==> config.mk <==
export PLATFORM = asap7
export DESIGN_NAME = wb_port_arbiter_flat
export DESIGN_NICKNAME = d
export VERILOG_FILES = /design/src/rtl/wb_port_arbiter_if.sv /design/src/rtl/wb_port_arbiter.sv /design/src/flat_wrapper.sv
export SDC_FILE = /design/constraint.sdc
export NUM_CORES = 1
export LEC_CHECK = 0
export CELL_PAD_IN_SITES_DETAIL_PLACEMENT = 0
export CELL_PAD_IN_SITES_GLOBAL_PLACEMENT = 1
export CORE_MARGIN = 1
export CORE_UTILIZATION = 43
export CORNER = TC
export CTS_BUF_LIST = BUFx2_ASAP7_75t_R
export CTS_CLUSTER_DIAMETER = 5
export DETAILED_ROUTE_END_ITERATION = 12
export DONT_BUFFER_PORTS = 1
export HOLD_SLACK_MARGIN = 2.0
export MAX_ROUTING_LAYER = M5
export PLACE_DENSITY = 0.77
export SETUP_SLACK_MARGIN = 30.0
export SLEW_MARGIN = 0
export SYNTH_ARGS = -nofsm -noshare
export SYNTH_HDL_FRONTEND = slang
export SYNTH_SLANG_ARGS = --single-unit
==> constraint.sdc <==
# times in ps, capacitances in fF
create_clock -name clk_i -period 420 [get_ports clk_i]
set_input_delay 0 -clock clk_i [delete_from_list [all_inputs] [get_ports clk_i]]
set_output_delay 0 -clock clk_i [all_outputs]
set_load 1 [all_outputs]
==> src/rtl/wb_port_arbiter_if.sv <==
// Bundle of the two write requesters (P pipeline, L long-latency unit) and the
// register-file write port. The fwd_* bypass signals exist only with WB_FWD_EN.
interface wb_port_arbiter_if;
  // P: pipeline write-back requester
  logic        p_valid;
  logic        p_ready;
  logic [1:0]  p_sel;
  logic [31:0] p_pc;
  logic [31:0] p_alu;
  logic [31:0] p_mem;
  logic [31:0] p_imm;
  logic [4:0]  p_rd;
  // L: long-latency requester
  logic        l_valid;
  logic        l_ready;
  logic [31:0] l_data;
  logic [4:0]  l_rd;
  // Register-file write port
  logic        rf_we;
  logic [4:0]  rf_rd;
  logic [31:0] rf_wdata;
`ifdef WB_FWD_EN
  logic        fwd_valid;
  logic [4:0]  fwd_rd;
  logic [31:0] fwd_data;
`endif

  modport slave (
    input  p_valid, p_sel, p_pc, p_alu, p_mem, p_imm, p_rd,
    input  l_valid, l_data, l_rd,
`ifdef WB_FWD_EN
    output fwd_valid, fwd_rd, fwd_data,
`endif
    output p_ready, l_ready, rf_we, rf_rd, rf_wdata
  );

  modport master (
    output p_valid, p_sel, p_pc, p_alu, p_mem, p_imm, p_rd,
    output l_valid, l_data, l_rd,
`ifdef WB_FWD_EN
    input  fwd_valid, fwd_rd, fwd_data,
`endif
    input  p_ready, l_ready, rf_we, rf_rd, rf_wdata
  );
endinterface

==> src/rtl/wb_port_arbiter.sv <==
// Register-file write-port arbiter: P has default priority, L is protected from
// starvation (forced grant after MAX_WAIT cycles) and WAW reordering. Define WB_FWD_EN for fwd_* bypass outputs.
module wb_port_arbiter #(
  parameter int unsigned MAX_WAIT = 4  // legal range 1..15
) (
  input  logic               clk_i,
  input  logic               rst_i,
  wb_port_arbiter_if.slave   bus
);

  typedef enum logic {NORMAL, FORCE_L} state_e;

  localparam logic [3:0] WAIT_MAX  = 4'(MAX_WAIT);
  localparam logic [3:0] FORCE_AT  = 4'(MAX_WAIT - 1);

  state_e      state_q, state_d;
  logic [3:0]  wait_cnt_q, wait_cnt_d;
  logic        rf_we_q, rf_we_d;
  logic [4:0]  rf_rd_q, rf_rd_d;
  logic [31:0] rf_wdata_q, rf_wdata_d;
  logic        p_grant, l_grant;
  logic [31:0] p_data;

  always_comb begin
    unique case (bus.p_sel)
      2'd0: p_data = bus.p_pc;
      2'd1: p_data = bus.p_alu;
      2'd2: p_data = bus.p_mem;
      2'd3: p_data = bus.p_imm;
    endcase
  end

  // NOTE: every signal gets a default first so no path leaves it unassigned (no latches).
  always_comb begin
    state_d    = state_q;
    wait_cnt_d = wait_cnt_q;
    p_grant    = 1'b0;
    l_grant    = 1'b0;
    rf_we_d    = 1'b0;
    rf_rd_d    = rf_rd_q;
    rf_wdata_d = rf_wdata_q;

    // Nothing is accepted while in reset; requesters re-present afterwards.
    if (!rst_i) begin
      if (state_q == FORCE_L && bus.l_valid) begin
        l_grant = 1'b1;
      end else if (bus.l_valid && bus.p_valid &&
                   bus.l_rd == bus.p_rd && bus.l_rd != 5'd0) begin
        l_grant = 1'b1;  // L issued earlier: let it land first
      end else if (bus.p_valid) begin
        p_grant = 1'b1;
      end else if (bus.l_valid) begin
        l_grant = 1'b1;
      end
    end

    if (l_grant || !bus.l_valid) begin
      wait_cnt_d = 4'd0;
    end else if (wait_cnt_q < WAIT_MAX) begin
      wait_cnt_d = wait_cnt_q + 4'd1;
    end

    unique case (state_q)
      NORMAL:  if (bus.l_valid && !l_grant && wait_cnt_q == FORCE_AT) state_d = FORCE_L;
      FORCE_L: if (l_grant || !bus.l_valid) state_d = NORMAL;
    endcase

    if (p_grant) begin
      rf_we_d    = (bus.p_rd != 5'd0);
      rf_rd_d    = bus.p_rd;
      rf_wdata_d = p_data;
    end else if (l_grant) begin
      rf_we_d    = (bus.l_rd != 5'd0);
      rf_rd_d    = bus.l_rd;
      rf_wdata_d = bus.l_data;
    end
  end

  // NOTE: sequential state uses non-blocking assignments so all registers update together.
  always_ff @(posedge clk_i) begin
    if (rst_i) begin
      state_q    <= NORMAL;
      wait_cnt_q <= 4'd0;
      rf_we_q    <= 1'b0;
      rf_rd_q    <= 5'd0;
      rf_wdata_q <= 32'd0;
    end else begin
      state_q    <= state_d;
      wait_cnt_q <= wait_cnt_d;
      rf_we_q    <= rf_we_d;
      rf_rd_q    <= rf_rd_d;
      rf_wdata_q <= rf_wdata_d;
    end
  end

  assign bus.p_ready  = p_grant;
  assign bus.l_ready  = l_grant;
  assign bus.rf_we    = rf_we_q;
  assign bus.rf_rd    = rf_rd_q;
  assign bus.rf_wdata = rf_wdata_q;

`ifdef WB_FWD_EN
  assign bus.fwd_valid = rf_we_q;
  assign bus.fwd_rd    = rf_rd_q;
  assign bus.fwd_data  = rf_wdata_q;
`endif

endmodule
==> src/flat_wrapper.sv <==
// flat-port wrapper written by rule: the top's interface ports become plain ports
module wb_port_arbiter_flat 
#(
  parameter int unsigned MAX_WAIT = 4                      
)
  (clk_i, rst_i, bus_p_valid, bus_p_sel, bus_p_pc, bus_p_alu, bus_p_mem, bus_p_imm, bus_p_rd, bus_l_valid, bus_l_data, bus_l_rd, bus_p_ready, bus_l_ready, bus_rf_we, bus_rf_rd, bus_rf_wdata);
  wb_port_arbiter_if bus_i ();
  input  logic clk_i;
  input  logic rst_i;
  input wire logic [$bits(bus_i.p_valid)-1:0] bus_p_valid;
  input wire logic [$bits(bus_i.p_sel)-1:0] bus_p_sel;
  input wire logic [$bits(bus_i.p_pc)-1:0] bus_p_pc;
  input wire logic [$bits(bus_i.p_alu)-1:0] bus_p_alu;
  input wire logic [$bits(bus_i.p_mem)-1:0] bus_p_mem;
  input wire logic [$bits(bus_i.p_imm)-1:0] bus_p_imm;
  input wire logic [$bits(bus_i.p_rd)-1:0] bus_p_rd;
  input wire logic [$bits(bus_i.l_valid)-1:0] bus_l_valid;
  input wire logic [$bits(bus_i.l_data)-1:0] bus_l_data;
  input wire logic [$bits(bus_i.l_rd)-1:0] bus_l_rd;
  output wire logic [$bits(bus_i.p_ready)-1:0] bus_p_ready;
  output wire logic [$bits(bus_i.l_ready)-1:0] bus_l_ready;
  output wire logic [$bits(bus_i.rf_we)-1:0] bus_rf_we;
  output wire logic [$bits(bus_i.rf_rd)-1:0] bus_rf_rd;
  output wire logic [$bits(bus_i.rf_wdata)-1:0] bus_rf_wdata;
  assign bus_i.p_valid = bus_p_valid;
  assign bus_i.p_sel = bus_p_sel;
  assign bus_i.p_pc = bus_p_pc;
  assign bus_i.p_alu = bus_p_alu;
  assign bus_i.p_mem = bus_p_mem;
  assign bus_i.p_imm = bus_p_imm;
  assign bus_i.p_rd = bus_p_rd;
  assign bus_i.l_valid = bus_l_valid;
  assign bus_i.l_data = bus_l_data;
  assign bus_i.l_rd = bus_l_rd;
  assign bus_p_ready = bus_i.p_ready;
  assign bus_l_ready = bus_i.l_ready;
  assign bus_rf_we = bus_i.rf_we;
  assign bus_rf_rd = bus_i.rf_rd;
  assign bus_rf_wdata = bus_i.rf_wdata;
  wb_port_arbiter #(.MAX_WAIT(MAX_WAIT)) u_core (.clk_i(clk_i), .rst_i(rst_i), .bus(bus_i));
endmodule
==> impl_metrics.json, run 1 <==
{
  "r2r_start": "u_core.state_q",
  "rsz0062_at_grt": "false",
  "boundaryPins": 216,
  "hpwl_um": 937,
  "layout_commonest_cell": "BUFx2",
  "synth-simple-area-share_pct": 14.9,
  "outcome": "finished clean",
  "ir_drop_uv": 2740,
  "start_kind": "flop",
  "power_density_nw_per_um2": 4950,
  "placed_cell_area_sq_um": 50.6,
  "portBuffers": 0,
  "setup_viol": 0,
  "gr-total-overflow": 0,
  "routed_wl_mm": 1.39,
  "rows": 40,
  "htree_levels": 2,
  "grt_first_pass_wirelength_mm": 2.06,
  "core_area_sq_um": 117,
  "syn_nets": 677,
  "critical_path.max_stage_delay_ps": 69,
  "fmax_mhz": 3460,
  "crit_fanout": 43,
  "hold-worst-slack_ps": 7.09,
  "dr_total_vias": 4601,
  "crit_type": "reg -> reg",
  "die_width_um": 12.9,
  "synth_area_per_cell_sq_um": 0.102,
  "critPathRequiredTime_ps": 476,
  "ant_nets": 0,
  "tightest_slew_ps": 223,
  "cts_tree": "built",
  "end_kind": "flop",
  "postCtsSetupBuffers": 0,
  "die-area_sq_um": 166,
  "clk_latency_ps": 56,
  "routed_via_density": 6.74,
  "cts.sinks": 43,
  "syn_area_sq_um": 51.0,
  "synthAdderAreaFrac_pct": 0,
  "utilization_pct": 51.8,
  "synth_compound_area_share_pct": 43.7,
  "min_period_ps": 289,
  "drv_slew": 0,
  "initial_utilization_pct": 43.5,
  "path_clk_slew_ps": 42,
  "routed-wl-m4_um": 150,
  "grt_pass1_vias": 4512,
  "drv_cap": 0,
  "grt_max_degree": 98,
  "slew_headroom_pct": 30.4,
  "cts.path.max_buffers": 2,
  "startpoint": "u_core.state_q",
  "m3WireLength_um": 619,
  "synth.distinct_cells": 23,
  "crit_slowest_cell": "OA211x2",
  "multiInputGateArea_sq_um": 30.4,
  "synth_seq_area_share_pct": 24.6,
  "regArea_sq_um": 12.5,
  "first_pass_iters": 3,
  "die_height_um": 12.9,
  "synth_comb_area_leader": "compound AO/OA/AOI/OAI gates",
  "fin_area_sq_um": 60.7,
  "total_leakage_power_nw": 52.8,
  "yosys_warnings": 1,
  "layout_common_cells": "BUFx2 (137), INVx1 (110), OA21x2 (76)",
  "synthCells": 501,
  "antennaDiodeCount": 0,
  "layout.nets": 778,
  "route.detailed.drc": 0,
  "hold_viol_final": 0,
  "ys_seq_elements": 43,
  "min_from": "bus_p_pc[31]",
  "tns_ps": 0,
  "wire_per_inst_um": 2.04,
  "drive_above_1_share_pct": 54.6,
  "fillCellCount": 670,
  "skew_ps": 4.99,
  "hp-class": "in -> reg",
  "gp_congestion": 0.563,
  "synthXorXnorAreaFrac_pct": 0.943,
  "arrival_ps": 346,
  "cpMostUsedCell": "OA211x2",
  "numCtsBuffers": 5,
  "m2_length_um": 500,
  "area_delta_synth_final_pct": 19.0,
  "drtIter0Drc": 95,
  "grt_usage_pct": 12.3,
  "cts_root_buffer": "BUFx2",
  "fin_crit_sh_pct": 68.9,
  "crit_chain": "OA211x2, OAI21x1, INVx2, OA211x2, OA21x2, BUFx2",
  "power_mw": 0.301
}
==> what timing repair did <==
action,4_1_cts,5_1_grt
gates resized for setup,0,0
hold endpoints to repair,43,32
hold buffers,111,20
==> state kept, by name, summed over array words and instances (netlist names) <==
signal	flops
u_core.bus.rf_wdata	32
u_core.bus.rf_rd	5
u_core.wait_cnt_q	4
u_core.bus.rf_we	1
u_core.state_q	1
==> power breakdown <==
group | switching [mW] | internal, mW | total (mW) | leakage, nW
registers | 0.00242 | 0.130 | 0.133 | 9.71
clock network | 0.0409 | 0.0163 | 0.0572 | 0.563
logic | 0.0444 | 0.0665 | 0.111 | 42.6
==> synthesized netlist by cell type (all sizes together) <==
| cell | instances | area, sq um |
|---|---|---|
| AO22 | 1 | 0.131 |
| INV | 111 | 4.87 |
| AND4 | 1 | 0.102 |
| AOI211 | 1 | 0.175 |
| BUF | 41 | 3.25 |
| AO21 | 70 | 6.12 |
| OA211 | 65 | 7.58 |
| NOR2 | 1 | 0.0875 |
| NAND2 | 36 | 3.15 |
| AND3 | 3 | 0.262 |
| OR5 | 2 | 0.233 |
| OR2 | 1 | 0.0875 |
| AND2 | 39 | 3.41 |
| OR3 | 2 | 0.175 |
| DFFHQN | 43 | 12.5 |
| OA222 | 1 | 0.175 |
| XOR2 | 3 | 0.481 |
| OAI21 | 3 | 0.350 |
| OA21 | 76 | 7.76 |
| OR4 | 1 | 0.102 |
==> logic make-up after synthesis <==
group | after synthesis
AO/OA/AOI/OAI | 217
buffers and inverters | 152
flip-flops | 43
XOR/XNOR | 3
AND/OR/NAND/NOR | 86
==> metal layers <==
| layer | part of all wire, % | global-route usage [%] |
|---|---|---|
| M4 | 11 | 3.39 |
| M2 | 36 | 20.0 |
| M5 | 8.8 | 4.84 |
| M3 | 44 | 18.2 |
| M6 | 0 | - |
| M7 | 0 | - |
==> final cells by class <==
| cell class | instances | share of cell area (%) |
|---|---|---|
| inverters | 111 | 8.02 |
| repair buffers | 135 | 16.5 |
| flip-flops and latches | 43 | 20.6 |
| clock buffers | 6 | 0.720 |
| clock inverters | 2 | 0.240 |
| multi-input cells | 306 | 50.0 |
| well taps | 80 | 3.84 |
==> metrics by stage <==
step	worst slack, ps	cells
after CTS	131	663
after global routing	123	683
after floorplan	199	501
after global placement	158	544
final	131	683
after detailed placement	156	544
==> critical path, delay by kind of cell, from the launching register on <==
kind	cells	cell delay, ps
flip-flops	1	67
AO/OA/AOI/OAI	4	144
buffers and inverters	2	70
==> worst paths after layout <==
check                            end  slack, ps  cells after the start
max reg2reg   u_core.bus.rf_wdata[7]        131                      6
max           u_core.bus.rf_wdata[7]        131                      6
min          u_core.bus.rf_wdata[31]          7                      4
min reg2reg     u_core.wait_cnt_q[2]         61                      1
(Power assumes the default switching activity.)
==> inputs of run 2 (changes only) <==
clock period = 280 ps   (was 420 ps; I/O delays follow)
==> impl_metrics.json, run 2 (synthesized netlist as in run 1, its figures left out) <==
{
  "critPathRequiredTime_ps": 342,
  "cpMostUsedCell": "OA211x2",
  "crit_chain": "OA211x2, OAI21x1, INVx2, BUFx3, OA211x2, OA21x2, BUFx2",
  "grt.m3_usage_pct": 18.2,
  "hp-class": "in -> reg",
  "layout.nets": 835,
  "initial_utilization_pct": 43.5,
  "grt_max_degree": 98,
  "die_width_um": 12.9,
  "antennaDiodeCount": 0,
  "multiInputGateArea_sq_um": 30.4,
  "power_density_nw_per_um2": 7100,
  "regArea_sq_um": 12.5,
  "routed_wl_mm": 1.49,
  "die-area_sq_um": 166,
  "crit_type": "reg -> reg",
  "arrival_ps": 299,
  "critical_path.max_stage_delay_ps": 60,
  "cts_tree": "built",
  "cts_root_buffer": "BUFx2",
  "m2_length_um": 504,
  "tightest_slew_ps": 106,
  "layout_common_cells": "BUFx2 (187), INVx1 (110), OA21x2 (76)",
  "top_usage_layer": "M2",
  "core_area_sq_um": 117,
  "boundaryPins": 216,
  "routed_via_density": 6.62,
  "numCtsBuffers": 5,
  "ant_nets": 0,
  "grt_first_pass_wirelength_mm": 2.09,
  "largest_reg_flops": 32,
  "total_leakage_power_nw": 56.3,
  "fillCellCount": 639,
  "hpwl_um": 957,
  "use_m2_pct": 21.4,
  "power_mw": 0.461,
  "end_kind": "flop",
  "hold_viol_final": 0,
  "htree_levels": 2,
  "gp_congestion": 0.567,
  "slew_headroom_pct": 67.0,
  "skew_ps": 5.42,
  "portBuffers": 0,
  "fin_area_sq_um": 64.9,
  "rows": 40,
  "placed_cell_area_sq_um": 51.0,
  "min_period_ps": 237,
  "route.detailed.drc": 0,
  "dr_total_vias": 4897,
  "fmax_mhz": 4220,
  "routed-wl-m4_um": 175,
  "gr-total-overflow": 0,
  "die_height_um": 12.9,
  "grt_pass1_vias": 4507,
  "start_kind": "flop",
  "drv_slew": 0,
  "layout_commonest_cell": "BUFx2",
  "m3WireLength_um": 686,
  "first_pass_iters": 4,
  "cts.sinks": 43,
  "outcome": "finished clean",
  "ir_drop_uv": 4090,
  "wire_per_inst_um": 2.02,
  "fin_crit_sh_pct": 84.6,
  "crit_slowest_cell": "DFFHQNx1",
  "use_m4_pct": 3.10,
  "utilization_pct": 55.4,
  "path_clk_slew_ps": 42,
  "clk_latency_ps": 56,
  "cts.path.max_buffers": 2,
  "hold-worst-slack_ps": 5.74,
  "r2r_setup_slack_ps": 43,
  "drive_above_1_share_pct": 58.5,
  "setup_viol": 0,
  "tns_ps": 0,
  "drtIter0Drc": 69,
  "drv_cap": 0,
  "area_delta_synth_final_pct": 27.1,
  "cts-resized-gates": 0,
  "crit_fanout": 21,
  "grt_usage_pct": 12.6,
  "rsz0062_at_grt": "false"
}
-- run 2: changes by cell type in the layout (fill, tap and decap cells not counted) --
cell and change:
BUFx3 +7, BUFx6f -1, INVx2 +1, BUFx2 +50
-- run 2: per-stage QoR --
stage	worst slack, ps	instances
floorplan	59.1	501
global placement	49.8	549
detailed placement	47.2	549
CTS	36.3	669
global route	36.9	740
finish	43.1	740
-- run 2: area by class of cell --
class | instances | area share (%)
Multi-Input combinational cell | 306 | 46.8
Timing Repair Buffer | 192 | 21.9
Sequential cell | 43 | 19.3
Inverter | 111 | 7.50
Tap cell | 80 | 3.59
Clock buffer | 5 | 0.562
Clock inverter | 3 | 0.315
-- run 2: final timing paths --
kind / from / end / cells past startpoint
max: u_core.state_q / u_core.bus.rf_wdata[22] / 7
min: bus_p_sel[0] / u_core.bus.rf_wdata[11] / 4
max reg2reg: u_core.state_q / u_core.bus.rf_wdata[22] / 7
min reg2reg: u_core.wait_cnt_q[2] / u_core.wait_cnt_q[2] / 1
-- run 2: critical path: cells and delay by family (launching register included) --
kind,cells,cell delay (ps)
compound gates,4,120
buf+inv,3,61
flops,1,60
-- run 2: metal layers --
layer / vias up / share of wire, %
M7: - / 0
M6: 0 / 0
M5: 0 / 8.6
M4: 139 / 12
M3: 388 / 46
M2: 2402 / 34
M1: 1968 / -
-- run 2: repair_timing --
item | in CTS | in global routing
setup endpoints to repair | 0 | 3
hold buffers | 112 | 70
endpoints found under the hold margin | 43 | 38
setup buffers | 0 | 1
-- run 2: report_power, final --
group	switching [mW]	internal, mW	total [mW]
Sequential	0.00358	0.195	0.199
Combinational	0.0704	0.107	0.178
Clock	0.0622	0.0219	0.0841
==> inputs of run 3 (changes only) <==
ABC_AREA = 1   (was unset)
PLACE_DENSITY = 0.76   (was 0.77)
clock period = 239 ps   (was 280 ps; I/O delays follow)
==> impl_metrics.json, run 3 <==
{
  "outcome": "finished, violations left",
  "violations": "negative hold slack, negative setup slack",
  "m2_length_um": 575,
  "boundaryPins": 216,
  "power_density_nw_per_um2": 8090,
  "routed_wl_mm": 1.60,
  "r2r_end": "u_core.bus.rf_wdata[7]",
  "syn_area_sq_um": 61.4,
  "htree_levels": 2,
  "path_clk_slew_ps": 42,
  "layout_common_cells": "BUFx2 (123), NAND2x1 (87), INVx1 (74)",
  "grt_first_pass_wirelength_mm": 2.37,
  "synth_compound_area_share_pct": 13.4,
  "ys_seq_elements": 43,
  "top_layer": "M5",
  "initial_utilization_pct": 44.5,
  "drtIter0Drc": 88,
  "numCtsBuffers": 5,
  "yosysTopAreaCell": "DFFHQNx1",
  "min_from": "rst_i",
  "die-area_sq_um": 195,
  "synth_area_leaders": "DFFHQNx1 (20%), NAND2x1 (15%), NOR2x1 (10%), AND3x1 (9.4%), OAI21x1 (7.8%)",
  "dr_total_vias": 5103,
  "crit_fanout": 7,
  "synth.distinct_cells": 27,
  "start_kind": "flop",
  "drive_above_1_share_pct": 34.1,
  "first_pass_iters": 4,
  "synthCells": 576,
  "layout.nets": 858,
  "hold-worst-slack_ps": -19.0,
  "routed_via_density": 6.64,
  "ir_drop_uv": 2840,
  "wire_per_inst_um": 2.09,
  "slew_headroom_pct": 59.3,
  "async_reset_ff_share_pct": 0,
  "synth_seq_area_share_pct": 20.4,
  "gr-total-overflow": 0,
  "tightest_slew_ps": 130,
  "area_delta_synth_final_pct": 19.6,
  "grt_usage_pct": 12.4,
  "rows": 43,
  "synth_ff_type": "DFFHQNx1",
  "cts_root_buffer": "BUFx2",
  "dp_cells": 637,
  "synth-simple-area-share_pct": 53.2,
  "synth_area_per_cell_sq_um": 0.107,
  "total_leakage_power_nw": 59.4,
  "synthXorXnorAreaFrac_pct": 0.807,
  "hp-class": "in -> reg",
  "drv_slew": 0,
  "end_kind": "flop",
  "portBuffers": 0,
  "cts.sinks": 43,
  "setup_ws_ps": -10.0,
  "r2r_setup_slack_ps": -10,
  "routed-wl-m4_um": 192,
  "critPathRequiredTime_ps": 284,
  "arrival_ps": 294,
  "utilization_pct": 53.3,
  "antennaDiodeCount": 0,
  "grt_pass1_vias": 4865,
  "largest_reg_flops": 32,
  "synthAdderAreaFrac_pct": 0,
  "layout_commonest_cell": "BUFx2",
  "skew_ps": 5.01,
  "cts.path.max_buffers": 2,
  "synth_top_area_share_pct": 20.4,
  "synth_comb_area_leader": "simple AND/OR/NAND/NOR gates",
  "drv_cap": 0,
  "m3WireLength_um": 703,
  "setup_viol": 36,
  "rsz0062_at_grt": "true",
  "netlist_top_cells_count": "NAND2x1 (104), INVx1 (74), NOR2x1 (72), AND3x1 (66), DFFHQNx1 (43)",
  "syn_nets": 752,
  "gp_congestion": 0.628,
  "r2r_start": "u_core.state_q",
  "yosys_warnings": 1,
  "clk_latency_ps": 56,
  "fillCellCount": 749,
  "cts_tree": "built",
  "yosysMostFrequentCell": "NAND2x1",
  "fmax_mhz": 4020,
  "hpwl_mm": 1.21,
  "route.detailed.drc": 0,
  "grt_max_degree": 50,
  "crit_type": "reg -> reg",
  "fin_crit_sh_pct": 104,
  "finalNonFillerCells": 769,
  "hold_viol_final": 13,
  "die_width_um": 14.0,
  "min_to": "u_core.bus.rf_wdata[2]",
  "min_period_ps": 249,
  "hold_depth": 2,
  "die_height_um": 14.0,
  "core_area_sq_um": 138,
  "reg2reg_depth": 10,
  "ant_nets": 0
}
==> run 3: metal layers <==
| metal | vias up | global-route usage (%) |
|---|---|---|
| M7 | - | - |
| M6 | 0 | - |
| M5 | 0 | 4.26 |
| M4 | 120 | 4.51 |
| M3 | 388 | 18.2 |
| M2 | 2562 | 19.6 |
| M1 | 2033 | - |
==> run 3: area by class of cell <==
cell class                      count  area, sq um  share of cell area [%]
Clock buffer                        6        0.437                   0.595
Clock inverter                      2        0.146                   0.198
Inverter                           77         3.46                    4.70
Multi-Input combinational cell    417         42.5                    57.9
Sequential cell                    43         12.5                    17.1
Tap cell                           86         2.51                    3.41
Timing Repair Buffer              138         11.9                    16.2
==> run 3: worst max-delay path, stage by stage (launching register included) <==
cell and delay, ps:
DFFHQNx1 61, INVx1 15, AOI21x1 19, INVx1 14
AOI21x1 23, BUFx6f 27, BUFx12f 20, NAND2x1 10
NAND2x1 17, NOR2x2 15, NOR2x2 11
==> run 3: report_power, final <==
| group | internal, mW | switching, mW | total [mW] |
|---|---|---|---|
| Combinational | 0.114 | 0.141 | 0.255 |
| Clock | 0.0290 | 0.0743 | 0.103 |
| Sequential | 0.231 | 0.00434 | 0.236 |
| Total | 0.374 | 0.220 | 0.594 |
==> run 3: cell families (layout without fill, tap and decap cells) <==
group / Yosys count / count (layout)
XOR/XNOR: 3 / 3
flip-flops: 43 / 43
AND/OR/NAND/NOR: 342 / 342
AO/OA/AOI/OAI: 72 / 72
buffers and inverters: 116 / 223
==> run 3: how the worst max path moves through the flow <==
stage                        start  cells after the start                       to
floorplan           u_core.state_q                      9   u_core.bus.rf_wdata[0]
global placement    u_core.state_q                      9      u_core.bus.rf_rd[4]
detailed placement  u_core.state_q                      9      u_core.bus.rf_rd[4]
CTS                 u_core.state_q                      8  u_core.bus.rf_wdata[12]
global route        u_core.state_q                     10   u_core.bus.rf_wdata[7]
finish              u_core.state_q                     10   u_core.bus.rf_wdata[7]
==> run 3: per-stage QoR <==
step | setup TNS, ps | instance area, sq um | total power, mW | worst slack, ps
2_1_floorplan | 0 | 61.9 | 0.447 | 8.97
3_3_place_gp | -82.3 | 62.0 | 0.446 | -9.50
3_5_place_dp | -235 | 62.0 | 0.448 | -12.4
4_1_cts | -163 | 70.1 | 0.580 | -6.85
5_1_grt | -566 | 73.5 | 0.616 | -19.0
6_report | -215 | 73.5 | 0.594 | -10.0
==> run 3: timing repair <==
| action | in CTS | in global routing |
|---|---|---|
| gates cloned | 3 | 1 |
| resized for setup | 19 | 16 |
| endpoints found under the setup margin | 45 | 45 |
| setup buffers | 2 | 1 |
| pin swaps | 14 | 18 |
| hold buffers | 85 | 32 |
| endpoints found under the hold margin | 43 | 38 |
